$ cat src/rtl/mux_ser_pkg.sv
// Shared types and select-index helpers for the mux serializer.
// The optional parity slot is enabled with MUX_SER_PARITY_EN.
package mux_ser_pkg;

    typedef enum logic [1:0] {
        ST_IDLE  = 2'd0,
        ST_SHIFT = 2'd1,
        ST_PAR   = 2'd2
    } state_t;

    // -1 truncates to all ones, i.e. WIDTH-1, because WIDTH is a power of 2.
    function automatic int sel_first(input int msb_first);
        return (msb_first != 0) ? -1 : 0;
    endfunction

    function automatic int sel_last(input int width, input int msb_first);
        return (msb_first != 0) ? 0 : width - 1;
    endfunction

endpackage

$ cat src/rtl/mux_serializer_bit_sel.sv
// Combinational WIDTH:1 bit-select mux.
// Picks data[sel]; sel spans exactly the word because WIDTH is a power of 2.
module bit_sel #(
    parameter int WIDTH = 8,
    localparam int SEL_W = $clog2(WIDTH)
) (
    input  logic [WIDTH-1:0] data,
    input  logic [SEL_W-1:0] sel,
    output logic             sel_bit
);

    assign sel_bit = data[sel];

endmodule

$ cat src/rtl/mux_serializer.sv
// Parallel-in/serial-out stage driving a WIDTH:1 bit-select mux.
// Define MUX_SER_PARITY_EN to append an even-parity bit to each word.
module mux_serializer
    import mux_ser_pkg::*;
#(
    parameter int WIDTH     = 8,
    parameter int MSB_FIRST = 0,
    localparam int SEL_W    = $clog2(WIDTH)
) (
    input  logic             clk,
    input  logic             rst_n,
    input  logic             in_valid,
    output logic             in_ready,
    input  logic [WIDTH-1:0] in_data,
    output logic             ser_out,
    output logic             ser_valid,
    output logic [SEL_W-1:0] sel,
    output logic             busy,
    output logic             done
);

    localparam logic [SEL_W-1:0] SEL_FIRST = SEL_W'(sel_first(MSB_FIRST));
    localparam logic [SEL_W-1:0] SEL_LAST  = SEL_W'(sel_last(WIDTH, MSB_FIRST));
    localparam logic [SEL_W-1:0] SEL_ONE   = SEL_W'(1);

    state_t           state;
    state_t           state_nxt;
    logic [WIDTH-1:0] hold;
    logic [SEL_W-1:0] sel_step;
    logic             is_last;
    logic             load;
    logic             data_bit;

    assign is_last  = (sel == SEL_LAST);
    assign sel_step = (MSB_FIRST != 0) ? sel - SEL_ONE : sel + SEL_ONE;
    assign load     = in_valid && in_ready;

    bit_sel #(
        .WIDTH(WIDTH)
    ) u_bit_sel (
        .data   (hold),
        .sel    (sel),
        .sel_bit(data_bit)
    );

`ifdef MUX_SER_PARITY_EN
    logic par_bit;

    assign par_bit = ^hold;
`endif

    always_comb begin
        state_nxt = state;
        in_ready  = 1'b0;
        ser_valid = 1'b0;
        ser_out   = 1'b0;
        busy      = 1'b0;
        done      = 1'b0;
        unique case (state)
            ST_IDLE: begin
                in_ready = 1'b1;
                if (in_valid) begin
                    state_nxt = ST_SHIFT;
                end
            end
            ST_SHIFT: begin
                ser_valid = 1'b1;
                ser_out   = data_bit;
                busy      = 1'b1;
                if (is_last) begin
`ifdef MUX_SER_PARITY_EN
                    state_nxt = ST_PAR;
`else
                    // Accepting here keeps back-to-back words bubble-free.
                    done      = 1'b1;
                    in_ready  = 1'b1;
                    state_nxt = in_valid ? ST_SHIFT : ST_IDLE;
`endif
                end
            end
`ifdef MUX_SER_PARITY_EN
            ST_PAR: begin
                ser_valid = 1'b1;
                ser_out   = par_bit;
                busy      = 1'b1;
                done      = 1'b1;
                in_ready  = 1'b1;
                state_nxt = in_valid ? ST_SHIFT : ST_IDLE;
            end
`endif
            default: begin
                state_nxt = ST_IDLE;
            end
        endcase
    end

    always_ff @(posedge clk or negedge rst_n) begin
        if (!rst_n) begin
            state <= ST_IDLE;
            hold  <= '0;
            sel   <= '0;
        end else begin
            state <= state_nxt;
            if (load) begin
                hold <= in_data;
                sel  <= SEL_FIRST;
            end else if (state == ST_SHIFT && !is_last) begin
                sel <= sel_step;
            end
        end
    end

endmodule

$ cat config.mk
export PLATFORM = asap7
export DESIGN_NAME = mux_serializer
export DESIGN_NICKNAME = d
export VERILOG_FILES = /design/src/rtl/mux_ser_pkg.sv /design/src/rtl/mux_serializer_bit_sel.sv /design/src/rtl/mux_serializer.sv
export SDC_FILE = /design/constraint.sdc
export NUM_CORES = 1
export LEC_CHECK = 0
export ABC_AREA = 1
export BUFFER_PORTS_ARGS = -buffer_cell BUFx2_ASAP7_75t_R
export CAP_MARGIN = 20
export CORE_MARGIN = 0.75
export CORE_UTILIZATION = 39
export CORNER = WC
export DETAILED_ROUTE_END_ITERATION = 10
export GPL_TIMING_DRIVEN = 0
export PLACE_DENSITY = 0.69
export SLEW_MARGIN = 20
export SYNTH_ARGS = -nofsm -noshare
export SYNTH_HDL_FRONTEND = slang
export SYNTH_HIERARCHICAL = 1
export SYNTH_MINIMUM_KEEP_SIZE = 0
export SYNTH_SLANG_ARGS = --single-unit
export TNS_END_PERCENT = 50
$ cat constraint.sdc
# times in ps, capacitances in fF
create_clock -name clk -period 370 [get_ports clk]
set_clock_uncertainty 10 [all_clocks]
set_input_delay 37 -clock clk [delete_from_list [all_inputs] [get_ports clk]]
set_output_delay 37 -clock clk [all_outputs]
set_load 1 [all_outputs]
==> impl_summary.md, run 1 <==
Synth
The synthesized netlist contains 15 unique library cells. The number of storage elements in the synthesis netlist is 12. After synthesis, the share of flip-flops with an asynchronous set or reset is 100.0%. The sequential cell area fraction in the yosys report is a little over two fifths. The cell count after synthesis is 85.

In the synthesized netlist the dominant register cell turns out to be DFFASRHQNx1. After synthesis, the mean cell area works out to around 0.13 µm². The number of warnings issued by yosys is 33. The cell area that synthesis handed to floorplanning was about 11 µm².

The leading cell type by number of instances after synthesis is OAI21x1. Counting instances in the post-synthesis netlist gives the leading cell types as OAI21x1, INVx1, DFFASRHQNx1. Sorting the synthesized cells by area gives the leading types as DFFASRHQNx1, OAI21x1, INVx1. The portion of synthesized cell area occupied by the leading cell type is a little over two fifths.

DFFASRHQNx1 takes more of the synthesized area than any other cell.

CTS
CTS built an H-tree with a depth of 1. Clock-pin slew was measured on the worst setup and hold paths at between 30 and 40 ps. The buffer depth of the longest clock path is 2. TritonCTS built the clock tree. The CTS root buffer is BUFx2. The tree built by TritonCTS fans out to 12 sinks. The total CTS buffers is 3. At the later pin of the worst-skew pair, clock insertion delay measures roughly 58 ps.

Drt
In this run, the number of DRC markers left after iteration 0 of detailed routing was 4. The detailed-router iteration count before antenna repair is 2. Using the TritonRoute via totals, the vias-per-cell ratio works out to about 4.8.

Once detail routing completed, the nets flagged for antenna violations numbered 0. After detailed routing, the average wire length per cell comes to a little over 1 µm. The wire length reported by the detailed router is around 180 µm. For this run, design rule violations remaining after detail routing come to 0. Summing over every cut layer, the via total after detailed routing is roughly 800.

Place
Before CTS, the worst setup slack after placement is -38.26 ps. The cell area after placement is 13.78 µm². The routability congestion estimate from global placement is 0.4620.

The number of buffer cells added on primary ports is 18. Once detailed placement completed, the half-perimeter wirelength came to around 140 µm.

Layout
The final non-filler cell area is 15.21 µm². Cells with a size suffix above 1 make up roughly 38% of the layout. The layout has about 150 filler cells.

The layout overhead on the synthesized area is 40.00%. The number of antenna diodes in the final layout is 0. The final layout contains between 100 and 150 nets.

Critical path
The startpoint type of the worst setup path is a flip-flop. The library cell appearing most often on the critical path is NOR2x1. The delay of the slowest critical-path stage is ~110 ps.

The worst setup path is of the reg -> out kind. The setup check on the worst reg-to-reg path leaves a slack of 17 ps. In this run the critical register-to-register path is launched from sel[1]$_DFFE_PN0P_. Data on the critical path is required at its endpoint by roughly 320 ps. The dominant delay contributor by cell family on the critical path is simple AND/OR/NAND/NOR gates. The endpoint identified for the worst register-to-register timing path is hold[2]$_DFFE_PN0P_.

The critical path crosses 8 cells after its start point. The worst-case reg-to-reg path depth is 6. The source of the critical timing path is sel[1]$_DFFE_PN0P_.

In this run the worst setup path terminates at ser_out. The largest fanout on the critical path is 6. The worst path arrival time is between 300 and 400 ps. For this design, the slowest cell found on the critical path is DFFASRHQNx1. The worst path buffer plus inverter count is 3. STA classifies the critical path endpoint as an output pin.

The critical path goes through INVx3, INVx4, NOR2x1, NOR2x1, NOR2x1, NOR2x2, AND2x2, BUFx3.

Run
The max-cap violation count is 0.

Die
The effective utilization at floorplan is between 40% and 50%. The area inside the core boundary is roughly 27 µm². The die is ~6.8 µm wide. The number of placement rows is 19. The die covers between 40 and 50 µm².

For this design the top-level I/O count stands at 19. The height of the die is ~6.8 µm.

Power
Power spread over the standard cell area amounts to around 14000 nW/µm². Summed over all cells, the static leakage comes to ~130 nW. Across the VDD grid, the largest voltage drop is ~7300 µV. The total power after layout is 0.2116 mW.

Outcome
The checks that failed: setup timing. The run finished, with violations left.

Global route
The largest net degree at the start of global routing is 13. The residual overflow from global routing is 0. The first global-routing pass estimated ~310 µm of wire. For this run, the total global-route usage over all layers was measured as between 5 and 6%.

The number of global-route vias before repair is between 800 and 900.

STA
The total of endpoints with negative setup slack in the final report is 1. For this run, the top clock speed supported by timing is between 2000 and 2500 MHz. For the finished layout, the period the worst path requires is roughly 410 ps.

The final hold violation count is 0. In the post-route analysis, the smallest setup slack over all paths is -41.88 ps. For the pin with the worst max-slew slack, the measured transition is around 140 ps. The number of pins with negative max-slew slack in the final report came to 0. Setup repair after global routing could not meet its margin everywhere. The share of the cycle needed by the critical path after routing is 111.3%. Measured against its own limit, the worst slew margin works out to between 50% and 60%.

Hold path
The worst min-delay path category is in -> async.
## layout by cell type, fill, tap and decap left out
master	netlist	final
BUFx2	1	35
OAI21x1	25	25
INVx1	21	19
DFFASRHQNx1	12	12
TIEHIx1	1	12
NOR2x1	9	9
AND2x2	4	4
INVx2	2	3
BUFx3	1	2
NOR2x2	2	2
AOI21x1	2	2
INVx4	2	2
INVx3	0	1
NAND2x1	1	1
OR3x1	1	1
AOI22x1	1	1
BUFx6f	0	1
## routing by layer
metal,up-vias,track usage [%],wire length [µm]
M2,426,10.79,64
M5,0,2.008,4
M6,0,0,0
M1,339,-,-
M3,36,12.70,91
M4,12,2.134,15
M7,-,0,0
## worst register-to-register path, delay by kind of cell, from the launching register on
kind,cells,stage delay [ps]
buffers and inverters,2,110
AOI/OAI and AO/OA,3,77
and+or+nand+nor,1,25
DFF,1,100
## state kept, by name, indices dropped and copies added (netlist names)
| signal | count |
|---|---|
| hold | 8 |
| sel | 3 |
| state | 1 |
## where the power goes
part	internal [mW]	switching, mW
clock	0.00650	0.00891
combinational	0.0574	0.0805
sequential	0.0516	0.00646
## metrics by stage
step	setup TNS, ps	utilization [%]	hold WS (ps)	instances
floorplan	0	-	-1.248	96
global placement	-29.20	51.28	39.80	152
detailed placement	-38.26	51.28	40.56	152
CTS	-41.92	56.59	11.75	170
global route	-78.49	56.59	13.37	170
finish	-41.88	56.59	12.89	170
## cell families after synthesis
kind of cell	synth area share [%]
AO/OA/AOI/OAI	30.34
buffers and inverters	12.62
AND/OR/NAND/NOR	14.77
flip-flops	41.88
other	0.4027
## worst min path at each step
stage | startpoint | cells past startpoint | to
floorplan | rst_n | 0 | hold[0]$_DFFE_PN0P_
global placement | rst_n | 1 | hold[2]$_DFFE_PN0P_
detailed placement | rst_n | 1 | hold[0]$_DFFE_PN0P_
CTS | in_valid | 3 | sel[2]$_DFFE_PN0P_
global route | in_valid | 3 | sel[2]$_DFFE_PN0P_
finish | rst_n | 3 | hold[0]$_DFFE_PN0P_
## cell type report
class | instances | area [µm²] | share of cell area, %
buffer | 2 | 0.1604 | 1.055
clock buffer | 3 | 0.2187 | 1.438
inverter | 25 | 1.254 | 8.245
multi-input combinational | 45 | 4.899 | 32.21
sequential | 12 | 4.549 | 29.91
tap | 38 | 1.108 | 7.287
tie | 12 | 0.5249 | 3.452
timing repair buffer | 33 | 2.493 | 16.40
## timing repair
| action | in CTS | in global routing |
|---|---|---|
| endpoints found under the hold margin | 21 | 0 |
| hold buffers | 11 | 0 |
| setup endpoints to repair | 2 | 3 |
| setup buffers | 4 | 0 |
| pin swaps | 6 | 0 |
| gates resized for setup | 3 | 0 |
(Power assumes the default switching activity.)
==> inputs of run 2 (changes only) <==
--- a/config.mk
+++ b/config.mk
@@ -14,6 +14,7 @@
 export DETAILED_ROUTE_END_ITERATION = 10
 export GPL_TIMING_DRIVEN = 0
 export PLACE_DENSITY = 0.69
+export SKIP_LAST_GASP = 1
 export SLEW_MARGIN = 20
 export SYNTH_ARGS = -nofsm -noshare
 export SYNTH_HDL_FRONTEND = slang
==> run 2 against run 1 <==
Against the previous run:
- the run still ends with setup timing unresolved
- setup slack lost 0.45 ps
- critical path type unchanged
- maximum frequency fell by 0.11%
- register-to-register slack barely moved
- power grew 3.1%
- critical endpoint unchanged
- utilization increased by 1.1 points
==> impl_summary.md, run 2 (synthesis gave the netlist of run 1 again) <==
Die
Measured along the x axis, the die boundary spans 6.777 µm. Once the floorplan was initialized, standard cells occupied around two fifths of the core. The die covers 45.93 µm². The I/O pin count is 19. The height of the die is approximately 6.8 µm. The number of placement rows is 19. The area inside the core boundary is 26.87 µm².

Critical path
The critical path goes through INVx3, INVx4, NOR2x1, NOR2x1, NOR2x1, NOR2x2, AND2x2, BUFx3. The critical path in this run is classified as reg -> out. The worst register-to-register path begins at sel[1]$_DFFE_PN0P_. In this design, the critical path's most frequently occurring cell is NOR2x1. STA puts the critical path data required time at between 300 and 400 ps.

The worst path buffer plus inverter count is 3. For the worst setup path, the data arrival time is 365 ps. The number of cells on the worst reg-to-reg path is 6.

The cell type of the slowest stage on the worst timing path is DFFASRHQNx1. The dominant delay contributor by cell family on the critical path is simple AND/OR/NAND/NOR gates. The startpoint type of the worst setup path is a flip-flop. The end of the worst register-to-register path is hold[2]$_DFFE_PN0P_. Along the worst path, the maximum fanout reaches 6. The largest single stage delay on the critical path is 107 ps. STA classifies the critical path endpoint as an output pin. The slack of the worst reg-to-reg path is around 16 ps.

STA
The total negative setup slack is -42.33 ps. The share of the cycle needed by the critical path after routing is 111.4%. Setup violations remaining at the end of the flow were counted as 1. Setup repair after global routing could not meet its margin everywhere. Timing would allow up to 2425 MHz.

Measured against its own limit, the worst slew margin works out to roughly three fifths. The number of pins with negative max-slew slack in the final report is 0. Across all setup checks in the final design, the least slack found is -42.33 ps.

The final hold violation count is 0. The worst-margin pin slew is about 130 ps. The time the worst path needs with I/O delays and setup is between 400 and 500 ps.

Power
Of the total power, the share spent switching nets is about 45%. The portion of total power attributed to the clock network is 7.1%. The fraction of power consumed by combinational cells is 66.3%. The total internal power is 0.1209 mW. The total power after layout is about 0.22 mW.

Power spread over the standard cell area amounts to around 14000 nW/µm². The worst-case IR drop observed on VDD is 7563 µV. The static power due to leakage is roughly 140 nW. Of the total power, registers draw a little over a quarter. The analysis attributes to net switching a power of between 0.09 and 0.1 mW.

Layout
The share of cells above drive strength 1 is between 30% and 40%. In the layout the commonest cells are BUFx2, OAI21x1, INVx1, DFFASRHQNx1, TIEHIx1. The count of fill cells added during filler insertion is roughly 150. The layout overhead on the synthesized area is 42.69%. The register with the most flip-flops in the final layout is hold. The register with the most flip-flops in the layout has 8 of them. The finished cells cover 15.50 µm². In the final layout, flip-flops and latches occupy about 4.5 µm². In the final layout, the registers with the most flip-flops are hold: 8 flops, sel: 3 flops, state: 1 flops. Summing all multi-input logic gate instances after layout gives slightly below 5 µm². The total inserted antenna cells is 0. At the end of the flow, the number of nets in the layout was ~150. Leaving out fill and tap cells, the most frequent cell in the layout is BUFx2.

Global route
The number of global-route vias before repair is about 800. The residual overflow from global routing is 0. Global routing used around 5.7% of the available tracks across all layers.

The first global-routing pass estimated ~320 µm of wire. The largest net degree at the start of global routing is 13.

CTS
The later pin in the worst-skew pair is clocked with a latency of between 50 and 60 ps. TritonCTS created 3 clock buffers. In this run the number of H-tree levels came out at 1. The clock tree from TritonCTS is done. The clock slew at the register clock pins of the worst setup and hold paths is between 30 and 40 ps. CTS saw 12 sinks. The buffer depth of the longest clock path is 2. The CTS root buffer is BUFx2.

Hold path
The hold path endpoint is sel[2]$_DFFE_PN0P_. The worst hold path begins at in_valid. Counting instances, the worst hold path has a depth of 3. The tightest min-delay check is of the in -> reg type.

Drt
The detailed router placed around 800 vias in this run. The number of vias per cell after detailed routing is between 4 and 5. After detailed routing, the number of remaining DRC violations is 0. The average routed wire per standard cell is 1.023 µm.

Wires add up to between 150 and 200 µm. The number of nets still failing antenna checks after routing is 0. In this run, the number of DRC markers left after iteration 0 of detailed routing was 4. The detailed-router iteration count before antenna repair is 2.

Outcome
The final reports fail on setup timing. The flow ran to the end, but the final reports show violations.

Place
Port buffering added 18 buffers. Once placement finished, the instance area stood at around 14 µm². The detailed placement HPWL is about 140 µm. The routability congestion estimate from global placement is between 0.4 and 0.5.

Run
Max-cap violations in this run came to 0.
[run 2: metrics by stage]
stage	util (%)	cells	setup slack, ps	hold slack (ps)
global placement	51.28	152	-29.20	39.80
global route	57.68	172	-61.43	13.37
detailed placement	51.28	152	-38.26	40.56
finish	57.68	172	-42.33	12.88
floorplan	-	96	3.904	-1.248
CTS	56.54	170	-48.37	11.75
[run 2: area by class of cell]
| class | count | share of cell area [%] |
|---|---|---|
| plain buffers | 2 | 1.035 |
| inverters | 25 | 8.090 |
| tie cells | 12 | 3.387 |
| well taps | 38 | 7.150 |
| flip-flops and latches | 12 | 29.35 |
| clock buffers | 3 | 1.411 |
| multi-input cells | 45 | 31.61 |
| repair buffers | 35 | 17.97 |
[run 2: worst max-delay path by stage]
stage / from / endpoint / depth (start not counted)
finish: sel[1]$_DFFE_PN0P_ / ser_out / 8
global route: sel[1]$_DFFE_PN0P_ / ser_out / 8
CTS: sel[1]$_DFFE_PN0P_ / ser_out / 8
detailed placement: sel[0]$_DFFE_PN0P_ / ser_out / 8
global placement: sel[0]$_DFFE_PN0P_ / ser_out / 8
floorplan: sel[0]$_DFFE_PN0P_ / ser_out / 7
[run 2: what timing repair did]
action	CTS	global route
setup buffers	4	2
endpoints found under the hold margin	21	0
endpoints found under the setup margin	2	3
pin swaps	1	3
resized for setup	2	4
hold buffers	11	0
[run 2: power groups by stage]
stage | Clock (mW) | Combinational (mW) | Sequential (mW)
after floorplan | 0 | 0.102 | 0.0607
after global placement | 0 | 0.124 | 0.0610
after detailed placement | 0 | 0.126 | 0.0614
after CTS | 0.0160 | 0.138 | 0.0581
after global routing | 0.0168 | 0.154 | 0.0591
final | 0.0154 | 0.145 | 0.0581
[run 2: worst min-delay path, delay by kind of cell]
family / cells / cell delay (ps)
compound gates: 1 / 18
buf+inv: 2 / 50
[run 2: per-layer routing]
| metal | global-route usage [%] | wire (µm) | vias to the layer above |
|---|---|---|---|
| M4 | 2.134 | 14 | 12 |
| M6 | 0 | 0 | 0 |
| M3 | 12.70 | 90 | 31 |
| M7 | 0 | 0 | - |
| M5 | 2.008 | 5 | 0 |
| M2 | 10.96 | 66 | 436 |
| M1 | - | - | 343 |
==> inputs of run 3 (changes only) <==
--- a/config.mk
+++ b/config.mk
@@ -7,8 +7,8 @@
 export LEC_CHECK = 0
 export ABC_AREA = 1
 export BUFFER_PORTS_ARGS = -buffer_cell BUFx2_ASAP7_75t_R
-export CAP_MARGIN = 20
-export CORE_MARGIN = 0.75
+export CAP_MARGIN = 15
+export CORE_MARGIN = 1
 export CORE_UTILIZATION = 39
 export CORNER = WC
 export DETAILED_ROUTE_END_ITERATION = 10
==> run 3 against run 2 <==
Against the previous run:
- the flow still finishes with violations (setup timing)
- first-iteration DRC count increased by 130%
- non-clock buffer count increased by 2
- highest routed layer unchanged
- final area increased by 2.2%
- register-to-register slack got worse by 5 ps
- critical endpoint unchanged
- clock power about the same
- routed wire length increased by 11%
- utilization increased by 1.2 points
- critical path depth unchanged
==> impl_summary.md, run 3 (synthesis gave the netlist of run 1 again) <==
Outcome
The flow ran to the end, but the final reports show violations. The checks that failed: setup timing.

CTS
The tree is rooted in a BUFx2. CTS built an H-tree with a depth of 1. Counting the buffers created by CTS gives 3. The clock slew at the register clock pins of the worst setup and hold paths is between 30 and 40 ps.

Counting every sink on the clock net gives 12. In this run the deepest clock path goes through 2 buffers. The clock tree from TritonCTS is done.

At the later pin of the worst-skew pair, clock insertion delay measures ~58 ps.

Die
The area inside the core boundary is approximately 27 µm². The die is approximately 7.3 µm tall. The overall die width is ~7.3 µm. The full die area is 52.95 µm². The number of placement rows is 19. The effective utilization at floorplan is between 40% and 50%. 19 I/O pins were placed.

Power
The static power due to leakage is roughly 140 nW. Power spread over the standard cell area amounts to around 14000 nW/µm². In this run switching power makes up 45.37% of total power. The relative contribution of sequential cells to total power is around 26%. The total internal power is approximately 0.12 mW. The portion of total power attributed to the clock network is slightly below 7%. The fraction of power consumed by combinational cells is between 60% and 70%. VDD sags by at most just under 7000 µV.

The switching power is approximately 0.10 mW. The completed layout was analyzed and its total power is around 0.23 mW.

Critical path
The worst path arrival time is ~370 ps. The delay of the slowest critical-path stage is approximately 110 ps. For the worst setup path, the data required time is about 320 ps. STA classifies the critical path startpoint as a flip-flop. Grouping stages by cell kind, the critical path spends the most delay in flip-flops. Counting stages on the worst path, the most repeated cell is OAI21x1. The category of the worst setup path capture point is an output pin. The critical path is of the reg -> out type.

The largest fanout on the critical path is 6. For this design, the slowest cell found on the critical path is DFFASRHQNx1. The signal on the critical path passes through INVx3, BUFx6f, OAI21x1, OAI21x1, NOR2x1, NOR2x2, AND2x2, BUFx2. The number of buffers and inverters on the critical path is 3.

Layout
The register with the most flip-flops is hold. The number of nets in the final layout is 149. The most common cell after layout, fill and taps aside is BUFx2. The area growth from synthesis to layout is 45.77%. The share of cells above drive strength 1 is a little over two fifths. The largest registers in the layout are hold: 8 flops, sel: 3 flops, state: 1 flops. The count of fill cells added during filler insertion is 148. The register with the most flip-flops in the layout has 8 of them. The final core utilization is 58.93%.

The total inserted antenna cells is 0. Leaving out fill and tap cells, the most frequent cells in the layout are BUFx2, OAI21x1, INVx1, DFFASRHQNx1, TIEHIx1.

Global route
M3 is the most crowded layer. The global-route M3 utilization is 10.97%. Global routing used 10.26% of the available M2 tracks. Entering global routing, the biggest net connects 13 pins.

Global routing used between 5 and 6% of the available tracks. The wire length of the first global-routing pass is roughly 350 µm. In the global route stage, M4 resource usage came out at 2.031%.

The residual overflow from global routing is 0. The number of global-route vias before repair is 860.

Drt
The first routing iteration left 9 violations. The total vias in the final route is between 800 and 900. The number of nets still failing antenna checks after routing is 0.

The detailed-router iteration count before antenna repair is 2. The post-detailed-route DRC marker count is 0. After detailed routing, the M4 layer carries roughly 15 µm of wire.

The final layout contains routed wiring with a total length of ~200 µm. Dividing the detail-routed wire length by the instance count gives between 1 and 1.5 µm. The M3 wire length is 101 µm. Dividing the detail-routed via count by the number of cells gives between 4 and 5. The M2 layer wirelength in the final routing is 68 µm.

STA
The total negative setup slack is -47.76 ps. The share of the cycle needed by the critical path after routing is 112.9%. Setup violations remaining at the end of the flow were counted as 1. The achievable frequency is 2394 MHz. At the pin with the least slew margin, the transition time is 131.6 ps.

The time the worst path needs with I/O delays and setup is around 420 ps. The final hold violation count is 0. The number of pins with negative max-slew slack in the final report is 0. The worst-case headroom to the max-slew limit is between 50 and 60%. In the post-route analysis, the smallest setup slack over all paths is -47.76 ps. Setup repair after global routing could not meet its margin everywhere.

Hold path
The worst min-delay path category is in -> reg.

Place
The routability congestion estimate from global placement is 0.4580. The wire-length estimate of the detail-placed layout is 150.5 µm. Input and output buffers added on the ports amount to 18.

Run
Across the run, the number of max-cap violations was 0.
-- run 3: final timing paths --
kind                               startpoint                   end  slack [ps]  depth (start not counted)
setup / recovery           sel[1]$_DFFE_PN0P_               ser_out         -48                          8
hold / removal                       in_valid    sel[2]$_DFFE_PN0P_          13                          3
setup reg to reg           sel[1]$_DFFE_PN0P_   hold[0]$_DFFE_PN0P_          11                          6
hold reg to reg            sel[2]$_DFFE_PN0P_    sel[2]$_DFFE_PN0P_          86                          1
max in group asynchronous               rst_n  state[0]$_DFFE_PN0P_         309                          3
min in group asynchronous               rst_n   hold[6]$_DFFE_PN0P_          13                          3
-- run 3: layout make-up --
| type | count | area [µm²] | area share [%] |
|---|---|---|---|
| multi-input cells | 45 | 5.132 | 32.41 |
| flip-flops and latches | 12 | 4.549 | 28.73 |
| repair buffers | 37 | 2.872 | 18.14 |
| inverters | 25 | 1.268 | 8.011 |
| well taps | 38 | 1.108 | 6.998 |
| tie cells | 12 | 0.5249 | 3.315 |
| clock buffers | 3 | 0.2187 | 1.381 |
| plain buffers | 2 | 0.1604 | 1.013 |
-- run 3: per-stage QoR --
stage	hold slack [ps]	area, µm²	setup WS, ps	cells
after floorplan	-1.248	11.36	3.904	96
after global placement	39.74	13.78	-29.35	152
after detailed placement	40.42	13.78	-34.81	152
after CTS	11.04	15.19	-46.69	170
after global routing	9.065	15.83	-61.84	174
final	12.64	15.83	-47.76	174
-- run 3: repair_timing --
| item | CTS | global route |
|---|---|---|
| pin swaps | 1 | 3 |
| endpoints found under the hold margin | 21 | 0 |
| cloned | 0 | 0 |
| gates resized for setup | 2 | 6 |
| hold buffers | 11 | 0 |
| setup buffers | 4 | 4 |
| setup endpoints to repair | 2 | 3 |
-- run 3: power by group through the flow --
| stage | Clock [mW] | Combinational, mW | Sequential, mW |
|---|---|---|---|
| after floorplan | 0 | 0.102 | 0.0607 |
| after global placement | 0 | 0.124 | 0.0610 |
| after detailed placement | 0 | 0.126 | 0.0615 |
| after CTS | 0.0160 | 0.138 | 0.0583 |
| after global routing | 0.0168 | 0.161 | 0.0591 |
| final | 0.0156 | 0.152 | 0.0583 |
-- run 3: layer usage --
| layer | part of all wire, % | vias up |
|---|---|---|
| M7 | 0 | - |
| M6 | 0 | 0 |
| M5 | 4.6 | 0 |
| M4 | 7.7 | 12 |
| M3 | 52 | 35 |
| M2 | 35 | 447 |
| M1 | - | 347 |
-- run 3: tightest hold or removal path: stages --
cell	delay (ps)
BUFx2	19
BUFx2	31
AOI22x1	18
